[config.mk]
export PLATFORM = ihp-sg13g2
export DESIGN_NAME = stim_select_datapath
export DESIGN_NICKNAME = d
export VERILOG_FILES = /design/src/rtl/stim_select_datapath.sv
export SDC_FILE = /design/constraint.sdc
export NUM_CORES = 1
export LEC_CHECK = 0
export BUFFER_PORTS_ARGS = -buffer_cell sg13g2_buf_4
export CAP_MARGIN = 10
export CORE_AREA = 18 18 81 84
export CTS_CLUSTER_DIAMETER = 50
export DETAILED_ROUTE_END_ITERATION = 10
export DIE_AREA = 0 0 99 102
export PLACE_DENSITY = 0.65
export SETUP_SLACK_MARGIN = 0.5
export SYNTH_ARGS = -nofsm -noshare
export SYNTH_HDL_FRONTEND = slang
export SYNTH_SLANG_ARGS = --single-unit
[constraint.sdc]
create_clock -name clk_in -period 1.85 [get_ports clk_in]
set_clock_uncertainty 0.05 [all_clocks]
set_input_delay 0.37 -clock clk_in [delete_from_list [all_inputs] [get_ports clk_in]]
set_output_delay 0.37 -clock clk_in [all_outputs]
set_load 0.01 [all_outputs]
[src/rtl/stim_select_datapath.sv]
// Select datapath for the sine-stimulus driver: address-switch routing, word
// selection and single-bit serialization toward the stimulator chip pins.
module stim_select_datapath #(
    parameter int DATA_W = 8,
    parameter int IDX_W  = 3
) (
    input  logic              clk_in,
    input  logic              bt_res,
    input  logic              sw_cha0_sel3,
    input  logic              sw_cha0_sel2,
    input  logic              sw_cha0_sel1,
    input  logic              sw_cha0_sel0,
    input  logic              sw_cha1_sel3,
    input  logic              sw_cha1_sel2,
    input  logic              sw_cha1_sel1,
    input  logic              sw_cha1_sel0,
    input  logic [3:0]        adr_select,
    input  logic [DATA_W-1:0] reset_val,
    input  logic [DATA_W-1:0] data0,
    input  logic [DATA_W-1:0] data1,
    input  logic [3:0]        cha_select,
    input  logic [IDX_W-1:0]  din_select,
    output logic [DATA_W-1:0] din_data,
    output logic              sel3,
    output logic              sel2,
    output logic              sel1,
    output logic              sel0,
    output logic              serial_din
);

    logic [3:0] adr_next;
    logic [3:0] sel_q;
    logic       serial_q;

    always_comb begin
        adr_next = '0;
        case (adr_select)
            4'd0:    adr_next = {sw_cha0_sel3, sw_cha0_sel2, sw_cha0_sel1, sw_cha0_sel0};
            4'd1:    adr_next = {sw_cha1_sel3, sw_cha1_sel2, sw_cha1_sel1, sw_cha1_sel0};
            default: adr_next = '0;
        endcase
    end

    always_comb begin
        din_data = '0;
        case (cha_select)
            4'd0:    din_data = reset_val;
            4'd1:    din_data = data0;
            4'd2:    din_data = data1;
            default: din_data = '0;
        endcase
    end

    // Pin-facing outputs are registered so the chip never sees mux glitches.
    always_ff @(posedge clk_in or negedge bt_res) begin
        if (!bt_res) begin
            sel_q    <= '0;
            serial_q <= 1'b0;
        end else begin
            sel_q    <= adr_next;
            serial_q <= din_data[din_select];
        end
    end

    assign sel3       = sel_q[3];
    assign sel2       = sel_q[2];
    assign sel1       = sel_q[1];
    assign sel0       = sel_q[0];
    assign serial_din = serial_q;

endmodule

==> results.json, run 1 <==
{
  "crit_required_ns": 1.82,
  "holdBufCountCts": 0,
  "synth_simple_gate_area_share_pct": 39.3,
  "clk_pin_slew_ns": 0.04,
  "crit_path_max_fanout": 4,
  "cts_sinks": 5,
  "yosys.area.top_type": "dfrbpq_1",
  "cp.arrival_ns": 1.40,
  "worstHoldStart": "sw_cha1_sel1",
  "final_common_cell": "buf_4",
  "relSlewSlack_pct": 92.9,
  "first_global_vias": 787,
  "detail-route-antenna-nets": 0,
  "p_int_w": 0.000268,
  "status": "complete, no violations",
  "dr.pass1.iters": 4,
  "drcViolationCount": 0,
  "postSynthCellCount": 73,
  "synth_comb_area_leader": "simple AND/OR/NAND/NOR gates",
  "critPathLaunch": "cha_select[0]",
  "rsz0062_at_grt": "true",
  "synth-seq-cells": 5,
  "finalCritPeriodShare_pct": 77.3,
  "synth_mux_area_share_pct": 6.61,
  "vias": 796,
  "grt_max_degree": 9,
  "syn_to_final_growth_pct": 117,
  "synth_top_area_share_pct": 27.1,
  "antenna_cells": 0,
  "place_ws_ns": 0.330,
  "fp.dieW_um": 99,
  "root_buffer": "buf_2",
  "dp_hpwl_mm": 3.08,
  "port_buffers": 57,
  "yosysWarningCount": 1,
  "fp-row-count": 17,
  "finalHoldViolCount": 0,
  "slew_viol_final": 0,
  "worst_pin_slew_ns": 0.177,
  "cap_viol_max_count": 0,
  "crit_type": "in -> reg",
  "power.leakage_nw": 149,
  "fp.coreArea_um2": 4010,
  "syn_avg_cell_area_um2": 12.4,
  "synth_xor_area_share_pct": 0,
  "routed_wl_mm": 3.82,
  "grt_pass1_wl_mm": 5.54,
  "synth_nets": 118,
  "pwr-share-comb_pct": 37.2,
  "avgRoutedWirePerCell_um": 25.8,
  "antenna_found_initial": 0,
  "first_iter_violations": 44,
  "switching_share_pct": 20.6,
  "power_w": 0.000338,
  "via_per_inst": 5.38,
  "whs_ns": 0.357,
  "cts_buffers": 3,
  "p_per_area_nw_per_um2": 172,
  "postLayoutSetupSlackWorst_ns": 0.420,
  "dieArea_um2": 10100,
  "htree_levels": 1,
  "grt_overflow": 0,
  "setup_tns_ns": 0,
  "synth_cell_types": 19,
  "place_inst": 128,
  "pwr-share-clk_pct": 17.8,
  "io_pins": 58,
  "setup_viol": 0,
  "layout_common_cells": "buf_4 (54), buf_1 (13), nand2_1 (11), o21ai_1 (8)",
  "grt_usage_pct": 5.09,
  "fin_nets": 194,
  "clk_path_buf_depth": 2,
  "p_seq_share_pct": 45.0,
  "drive_above_1_share_pct": 50.0,
  "nWellTaps": 0,
  "gp_congestion": 0.578,
  "stdcell_count": 148,
  "drv_fanout": 0,
  "endpoint_kind": "register",
  "ir_worst_vdd_mv": 1.24,
  "multiInputGateArea_um2": 635,
  "synth_compound_area_share_pct": 22.2,
  "seq_area_um2": 245,
  "crit_path_start_kind": "primary input",
  "start_util_pct": 22.6,
  "switchingPower_w": 0.0000697,
  "cts_tree": "built",
  "period_needed_ns": 1.43,
  "fmax_ghz": 0.699,
  "fp.dieH_um": 102,
  "syn_area_um2": 905,
  "hp-class": "in -> reg",
  "ys_seq_area_share_pct": 27.1,
  "synth_area_leaders": "dfrbpq_1 (27%), nand2_1 (12%), o21ai_1 (8.0%), a22oi_1 (7.2%), a21oi_1 (7.0%)",
  "fillers": 235
}
[cell families (layout without fill, tap and decap cells)]
group                  after synthesis  after routing
and+or+nand+nor                     40             40
AOI/OAI and AO/OA                   21             21
muxes                                3              3
buffers and inverters                4             79
DFF                                  5              5
[power by group through the flow]
| stage | clock network [W] | registers, W | logic [W] |
|---|---|---|---|
| finish | 0.0000600 | 0.000152 | 0.000126 |
| floorplan | 0 | 0.000155 | 0.0000340 |
| CTS | 0.0000615 | 0.000152 | 0.000120 |
| detailed placement | 0 | 0.000154 | 0.000108 |
| global placement | 0 | 0.000154 | 0.000107 |
| global route | 0.0000680 | 0.000152 | 0.000134 |
[final timing paths]
path | depth (start not counted) | endpoint | slack (ns)
min in group asynchronous | 1 | sel_q[3] | 0.37
max in group asynchronous | 1 | sel_q[1] | 1.36
worst max-delay path | 13 | serial_din | 0.42
worst min-delay path | 3 | sel_q[1] | 0.36
[state kept, by name, indices dropped and copies added, names as in the netlist]
name,count
serial_din,1
sel_q,4
[cell usage after synthesis]
| cell | n |
|---|---|
| a22oi_1 | 6 |
| nand3_1 | 7 |
| nand4_1 | 3 |
| or3_1 | 1 |
| dfrbpq_1 | 5 |
| nor2b_1 | 1 |
| nand2_1 | 15 |
| buf_8 | 1 |
| nor2b_2 | 1 |
| mux2_2 | 3 |
| nor4_2 | 1 |
| inv_1 | 2 |
| nand2b_1 | 5 |
| nor3_1 | 1 |
| or2_2 | 1 |
| nor2_1 | 4 |
| o21ai_1 | 8 |
| a21oi_1 | 7 |
| buf_2 | 1 |
[worst max-delay path, cell delays in order]
cell and delay (ns):
buf_16 0.06, nor4_2 0.19, buf_2 0.14, nand2_2 0.05, o21ai_1 0.06, buf_1 0.10, buf_1 0.08, buf_1 0.07
buf_1 0.06, buf_1 0.06, buf_1 0.06, a22oi_1 0.05, nand4_1 0.04
[layout make-up]
| class | instances | area share [%] |
|---|---|---|
| clock buffers | 3 | 1.39 |
| inverters | 2 | 0.554 |
| flip-flops and latches | 5 | 12.5 |
| repair buffers | 73 | 53.0 |
| multi-input cells | 64 | 32.3 |
| clock inverters | 1 | 0.277 |
[routing by layer]
metal   part of all wire (%)  routed length (µm)  track usage [%]  vias up
Metal5                     0                   0                0        -
Metal4                   1.6                  60                0        0
Metal3                    52                1980             9.03       11
Metal2                    46                1780             11.5      368
Metal1                     -                   -                -      417
[timing repair]
| item | 4_1_cts | 5_1_grt |
|---|---|---|
| endpoints found under the hold margin | 0 | 0 |
| pin swaps | 10 | 8 |
| resized for setup | 10 | 3 |
| endpoints found under the setup margin | 6 | 9 |
| setup buffers | 14 | 2 |
[through the flow]
step	area, µm²	utilization [%]
finish	1970	49.0
global route	1970	49.0
CTS	1920	48.0
detailed placement	1700	42.4
global placement	1700	42.4
floorplan	905	-
(Power assumes the default switching activity.)
==> inputs of run 2 (changes only) <==
Settings changed: ABC_AREA set to 1, PLACE_DENSITY 0.65 to 0.71.
Clock period 1.85 ns to 1.3 ns, I/O delays scaled along.
==> run 2 against run 1 <==
Against the previous run:
- critical endpoint is now din_data[6]
- wire length up 4.0%
- first-iteration DRC count shrank 18%
- synthesized area rose by 16%
- cell count up 16%
==> results.json, run 2 <==
{
  "grt_pass1_wl_mm": 5.80,
  "power.leakage_nw": 136,
  "dieArea_um2": 10100,
  "yosysMostFrequentCell": "nand3_1",
  "drcViolationCount": 0,
  "slew_viol_final": 0,
  "vias": 854,
  "stdcell_count": 171,
  "fin_nets": 217,
  "final_common_cell": "buf_4",
  "io_pins": 58,
  "grt_max_degree": 9,
  "grt-busiest-layer": "Metal2",
  "antenna_found_initial": 0,
  "ir_worst_vdd_mv": 0.851,
  "p_int_w": 0.000404,
  "status": "complete, no violations",
  "cts_tree": "built",
  "first_global_vias": 877,
  "synth_flop_cell": "dfrbpq_1",
  "syn_avg_cell_area_um2": 11.5,
  "port_buffers": 57,
  "syn_to_final_growth_pct": 116,
  "synth_nets": 136,
  "avgRoutedWirePerCell_um": 23.2,
  "nWellTaps": 0,
  "rsz0062_at_grt": "true",
  "setup_viol": 0,
  "top_register": "sel_q",
  "ys_seq_area_share_pct": 23.4,
  "crit_required_ns": 0.99,
  "synth_simple_gate_area_share_pct": 64.2,
  "pwr-share-clk_pct": 16.8,
  "dp_hpwl_mm": 3.08,
  "drv_fanout": 0,
  "postSynthCellCount": 91,
  "clk_path_buf_depth": 2,
  "pwr-share-comb_pct": 40.6,
  "cap_viol_max_count": 0,
  "clk_pin_slew_ns": 0.04,
  "synth_compound_area_share_pct": 3.46,
  "first_iter_violations": 36,
  "fp.dieW_um": 99,
  "synth_comb_area_leader": "simple AND/OR/NAND/NOR gates",
  "fp-row-count": 17,
  "cts_sinks": 5,
  "fmax_ghz": 0.806,
  "relSlewSlack_pct": 93.1,
  "yosys-top-cells-count": "nand3_1 (16), nand2_1 (15), inv_1 (9), nor2b_2 (9), nor3_1 (6)",
  "layout_common_cells": "buf_4 (48), nand3_1 (16), buf_1 (16), nand2_1 (11), buf_8 (10)",
  "crit_type": "in -> out",
  "start_util_pct": 26.2,
  "routed_wl_mm": 3.97,
  "fp.coreArea_um2": 4010,
  "synth_xor_area_share_pct": 0,
  "endpoint_kind": "primary output",
  "crit_path_max_fanout": 8,
  "period_needed_ns": 1.24,
  "cp.arrival_ns": 0.93,
  "power_w": 0.000511,
  "synth_area_leaders": "dfrbpq_1 (23%), nand3_1 (14%), nor2b_2 (11%), nand2_1 (10%), nand2_2 (5.2%)",
  "detail-route-antenna-nets": 0,
  "cts_buffers": 3,
  "p_seq_share_pct": 42.6,
  "p_per_area_nw_per_um2": 226,
  "use_metal2_pct": 12.1,
  "root_buffer": "buf_2",
  "grt_util_metal3_pct": 9.33,
  "via_per_inst": 4.99,
  "yosysWarningCount": 1,
  "dr.pass1.iters": 4,
  "worst_pin_slew_ns": 0.174,
  "synth_top_area_share_pct": 23.4,
  "finalHoldViolCount": 0,
  "use_metal4_pct": 0,
  "place_inst": 149,
  "synth_mux_area_share_pct": 0,
  "largest_reg_flops": 4,
  "switching_share_pct": 20.9,
  "grt_overflow": 0,
  "gp_congestion": 0.576,
  "yosys.area.top_type": "dfrbpq_1",
  "antenna_cells": 0,
  "syn_area_um2": 1050,
  "switchingPower_w": 0.000106,
  "grt_usage_pct": 5.30,
  "drive_above_1_share_pct": 60.2,
  "crit_path_start_kind": "primary input",
  "htree_levels": 1,
  "finalCritPeriodShare_pct": 95.5,
  "synth-seq-cells": 5,
  "synth_cell_types": 19,
  "setup_tns_ns": 0,
  "fp.dieH_um": 102,
  "hp-class": "in -> reg"
}
## run 2: layer usage
metal,wire length [µm],up-vias
Metal1,-,460
Metal2,1910,375
Metal3,1950,19
Metal4,108,0
Metal5,0,-
## run 2: timing repair
item / in CTS / in global routing
setup buffers: 8 / 10
pin swaps: 9 / 17
hold buffers: 0 / 0
setup endpoints to repair: 9 / 12
resized for setup: 13 / 16
## run 2: final cells by class
class	count	area (µm²)
clock buffer	3	27.2
clock inverter	1	5.44
fill	226	1750
inverter	10	72.6
multi-input combinational	74	753
sequential	5	245
timing repair buffer	78	1160
## run 2: path summary, 6_finish.rpt
check	from	depth (start not counted)	end	slack [ns]
min in group asynchronous	bt_res	1	sel_q[2]	0.26
setup / recovery	cha_select[2]	8	din_data[6]	0.06
hold / removal	din_select[1]	3	serial_din	0.23
max in group asynchronous	bt_res	1	sel_q[0]	0.91
## run 2: cells by family after synthesis
| family | Yosys count |
|---|---|
| buffers and inverters | 12 |
| and+or+nand+nor | 70 |
| DFF | 5 |
| AOI/OAI and AO/OA | 4 |
## run 2: stage by stage
step                hold slack [ns]  instance area, µm²  utilization, %  worst slack [ns]
floorplan                     0.307                1070               -             0.222
global placement              0.373                1880            46.9            0.0742
detailed placement            0.381                1880            46.9            0.0352
CTS                           0.226                2060            51.4            0.0876
global route                  0.221                2260            56.4           -0.0117
finish                        0.228                2260            56.4            0.0587
## run 2: critical path, cell delays in order
cell and delay, ns:
buf_16 0.06, nor2_2 0.09, buf_2 0.12, buf_8 0.08, nand3_1 0.09, nand2_2 0.06, or2_1 0.09, buf_8 0.08
## run 2: power groups by stage
stage	Combinational, W	Clock [W]	Sequential, W
finish	0.000208	0.0000857	0.000217
global route	0.000222	0.000101	0.000218
CTS	0.000183	0.0000877	0.000217
detailed placement	0.000166	0	0.000220
global placement	0.000164	0	0.000219
floorplan	0.0000610	0	0.000221
==> inputs of run 3 (changes only) <==
Settings changed: ABC_AREA 1 to not set, PLACE_DENSITY 0.71 to 0.67.
==> run 3 against run 2 <==
Against the previous run:
- via count fell by 6.1%
- total power fell by 5.5%
- hold slack improved by 0.021 ns
- setup slack improved by 0.023 ns
- first-iteration DRC count rose by 33%
- cell area fell by 11%
- critical path depth fell by 2
- core utilization fell by 6.3 points
- cell count fell by 13%
- global-route usage fell by 0.063 points
- sequential cell count did not move
==> results.json, run 3 (same netlist as run 1, synthesis figures left out) <==
{
  "status": "complete, no violations",
  "layout_common_cells": "buf_4 (51), buf_1 (15), nand2_1 (10), o21ai_1 (8)",
  "cap_viol_max_count": 0,
  "worstHoldStart": "sw_cha1_sel3",
  "fp.dieH_um": 102,
  "first_iter_violations": 48,
  "rsz0062_at_grt": "true",
  "drcViolationCount": 0,
  "wl_metal4_um": 144,
  "ir_worst_vdd_mv": 0.751,
  "io_pins": 58,
  "start_util_pct": 22.6,
  "avgRoutedWirePerCell_um": 25.8,
  "grt_pass1_wl_mm": 5.70,
  "whs_ns": 0.249,
  "p_per_area_nw_per_um2": 240,
  "cts_tree": "built",
  "top_register": "sel_q",
  "slew_viol_final": 0,
  "crit_type": "in -> out",
  "worstHoldPathCells": 3,
  "wl_metal2_mm": 1.80,
  "routed_wl_mm": 3.84,
  "dr.pass1.iters": 4,
  "clk_pin_slew_ns": 0.03,
  "antenna_found_initial": 0,
  "grt_overflow": 0,
  "crit_path_start_kind": "primary input",
  "via_per_inst": 5.38,
  "period_needed_ns": 1.22,
  "setup_tns_ns": 0,
  "clk_path_buf_depth": 2,
  "fp-row-count": 17,
  "first_global_vias": 834,
  "detail-route-antenna-nets": 0,
  "power.leakage_nw": 151,
  "root_buffer": "buf_2",
  "crit_path_max_fanout": 6,
  "gp_congestion": 0.563,
  "nWellTaps": 0,
  "hold-path-endpoint": "sel_q[3]",
  "endpoint_kind": "primary output",
  "finalHoldViolCount": 0,
  "wl_metal3_mm": 1.90,
  "relSlewSlack_pct": 93.8,
  "htree_levels": 1,
  "hp-class": "in -> reg",
  "cts_sinks": 5,
  "setup_viol": 0,
  "grt_max_degree": 9,
  "drv_fanout": 0,
  "dieArea_um2": 10100,
  "worst_pin_slew_ns": 0.156,
  "dp_hpwl_mm": 3.08,
  "vias": 802,
  "syn_to_final_growth_pct": 122,
  "final_common_cell": "buf_4",
  "cp.arrival_ns": 0.91,
  "crit_required_ns": 0.99,
  "finalCritPeriodShare_pct": 93.7,
  "fmax_ghz": 0.821,
  "port_buffers": 57,
  "antenna_cells": 0,
  "fin_nets": 195,
  "cts_buffers": 3,
  "largest_reg_flops": 4,
  "fillers": 224,
  "grt_usage_pct": 5.24,
  "drive_above_1_share_pct": 50.3,
  "fp.dieW_um": 99,
  "fp.coreArea_um2": 4010
}
==> run 3: worst max-delay path: stages <==
cell and delay, ns:
buf_16 0.05, nor2b_2 0.16, buf_2 0.13, nand3_1 0.14
nand2_2 0.08, buf_8 0.08
==> run 3: stage by stage <==
stage / worst slack, ns / cells / total power (W) / util [%] / cell area [µm²]
2_1_floorplan: 0.276 / 73 / 0.000272 / - / 942
3_3_place_gp: 0.107 / 129 / 0.000371 / 43.0 / 1720
3_5_place_dp: 0.0579 / 129 / 0.000374 / 43.0 / 1720
4_1_cts: 0.147 / 147 / 0.000481 / 49.5 / 1990
5_1_grt: 0.00169 / 149 / 0.000507 / 50.1 / 2010
6_report: 0.0813 / 149 / 0.000482 / 50.1 / 2010
==> run 3: where the power goes <==
group          internal (W)  switching (W)
clock             0.0000474      0.0000358
combinational      0.000122      0.0000607
sequential         0.000216     0.00000119
==> run 3: repair_timing <==
item	CTS	global route
hold buffers	0	0
endpoints found under the hold margin	0	0
gates resized for setup	11	1
setup buffers	14	2
gates cloned	0	0
endpoints found under the setup margin	9	9
pin swaps	11	5
==> run 3: layout make-up <==
class                      count  area (µm²)  area share (%)
clock buffer                   3        27.2            1.36
clock inverter                 1        5.44           0.271
inverter                       2        10.9           0.542
multi-input combinational     64         646            32.2
sequential                     5         245            12.2
timing repair buffer          74        1070            53.5
==> run 3: how the worst max path moves through the flow <==
stage                  start           to  slack (ns)
2_1_floorplan  cha_select[0]   serial_din        0.28
3_3_place_gp   cha_select[1]  din_data[1]        0.11
3_5_place_dp   cha_select[1]  din_data[1]        0.06
4_1_cts        cha_select[1]  din_data[5]        0.15
5_1_grt        cha_select[1]   serial_din       0.002
6_report       cha_select[1]  din_data[0]        0.08
==> run 3: routing by layer <==
metal   vias to the layer above  share of wire [%]  track usage [%]
Metal5                        -                  0                0
Metal3                       37                 49             9.03
Metal4                        0                3.8            0.141
Metal2                      346                 47             12.0
Metal1                      419                  -                -
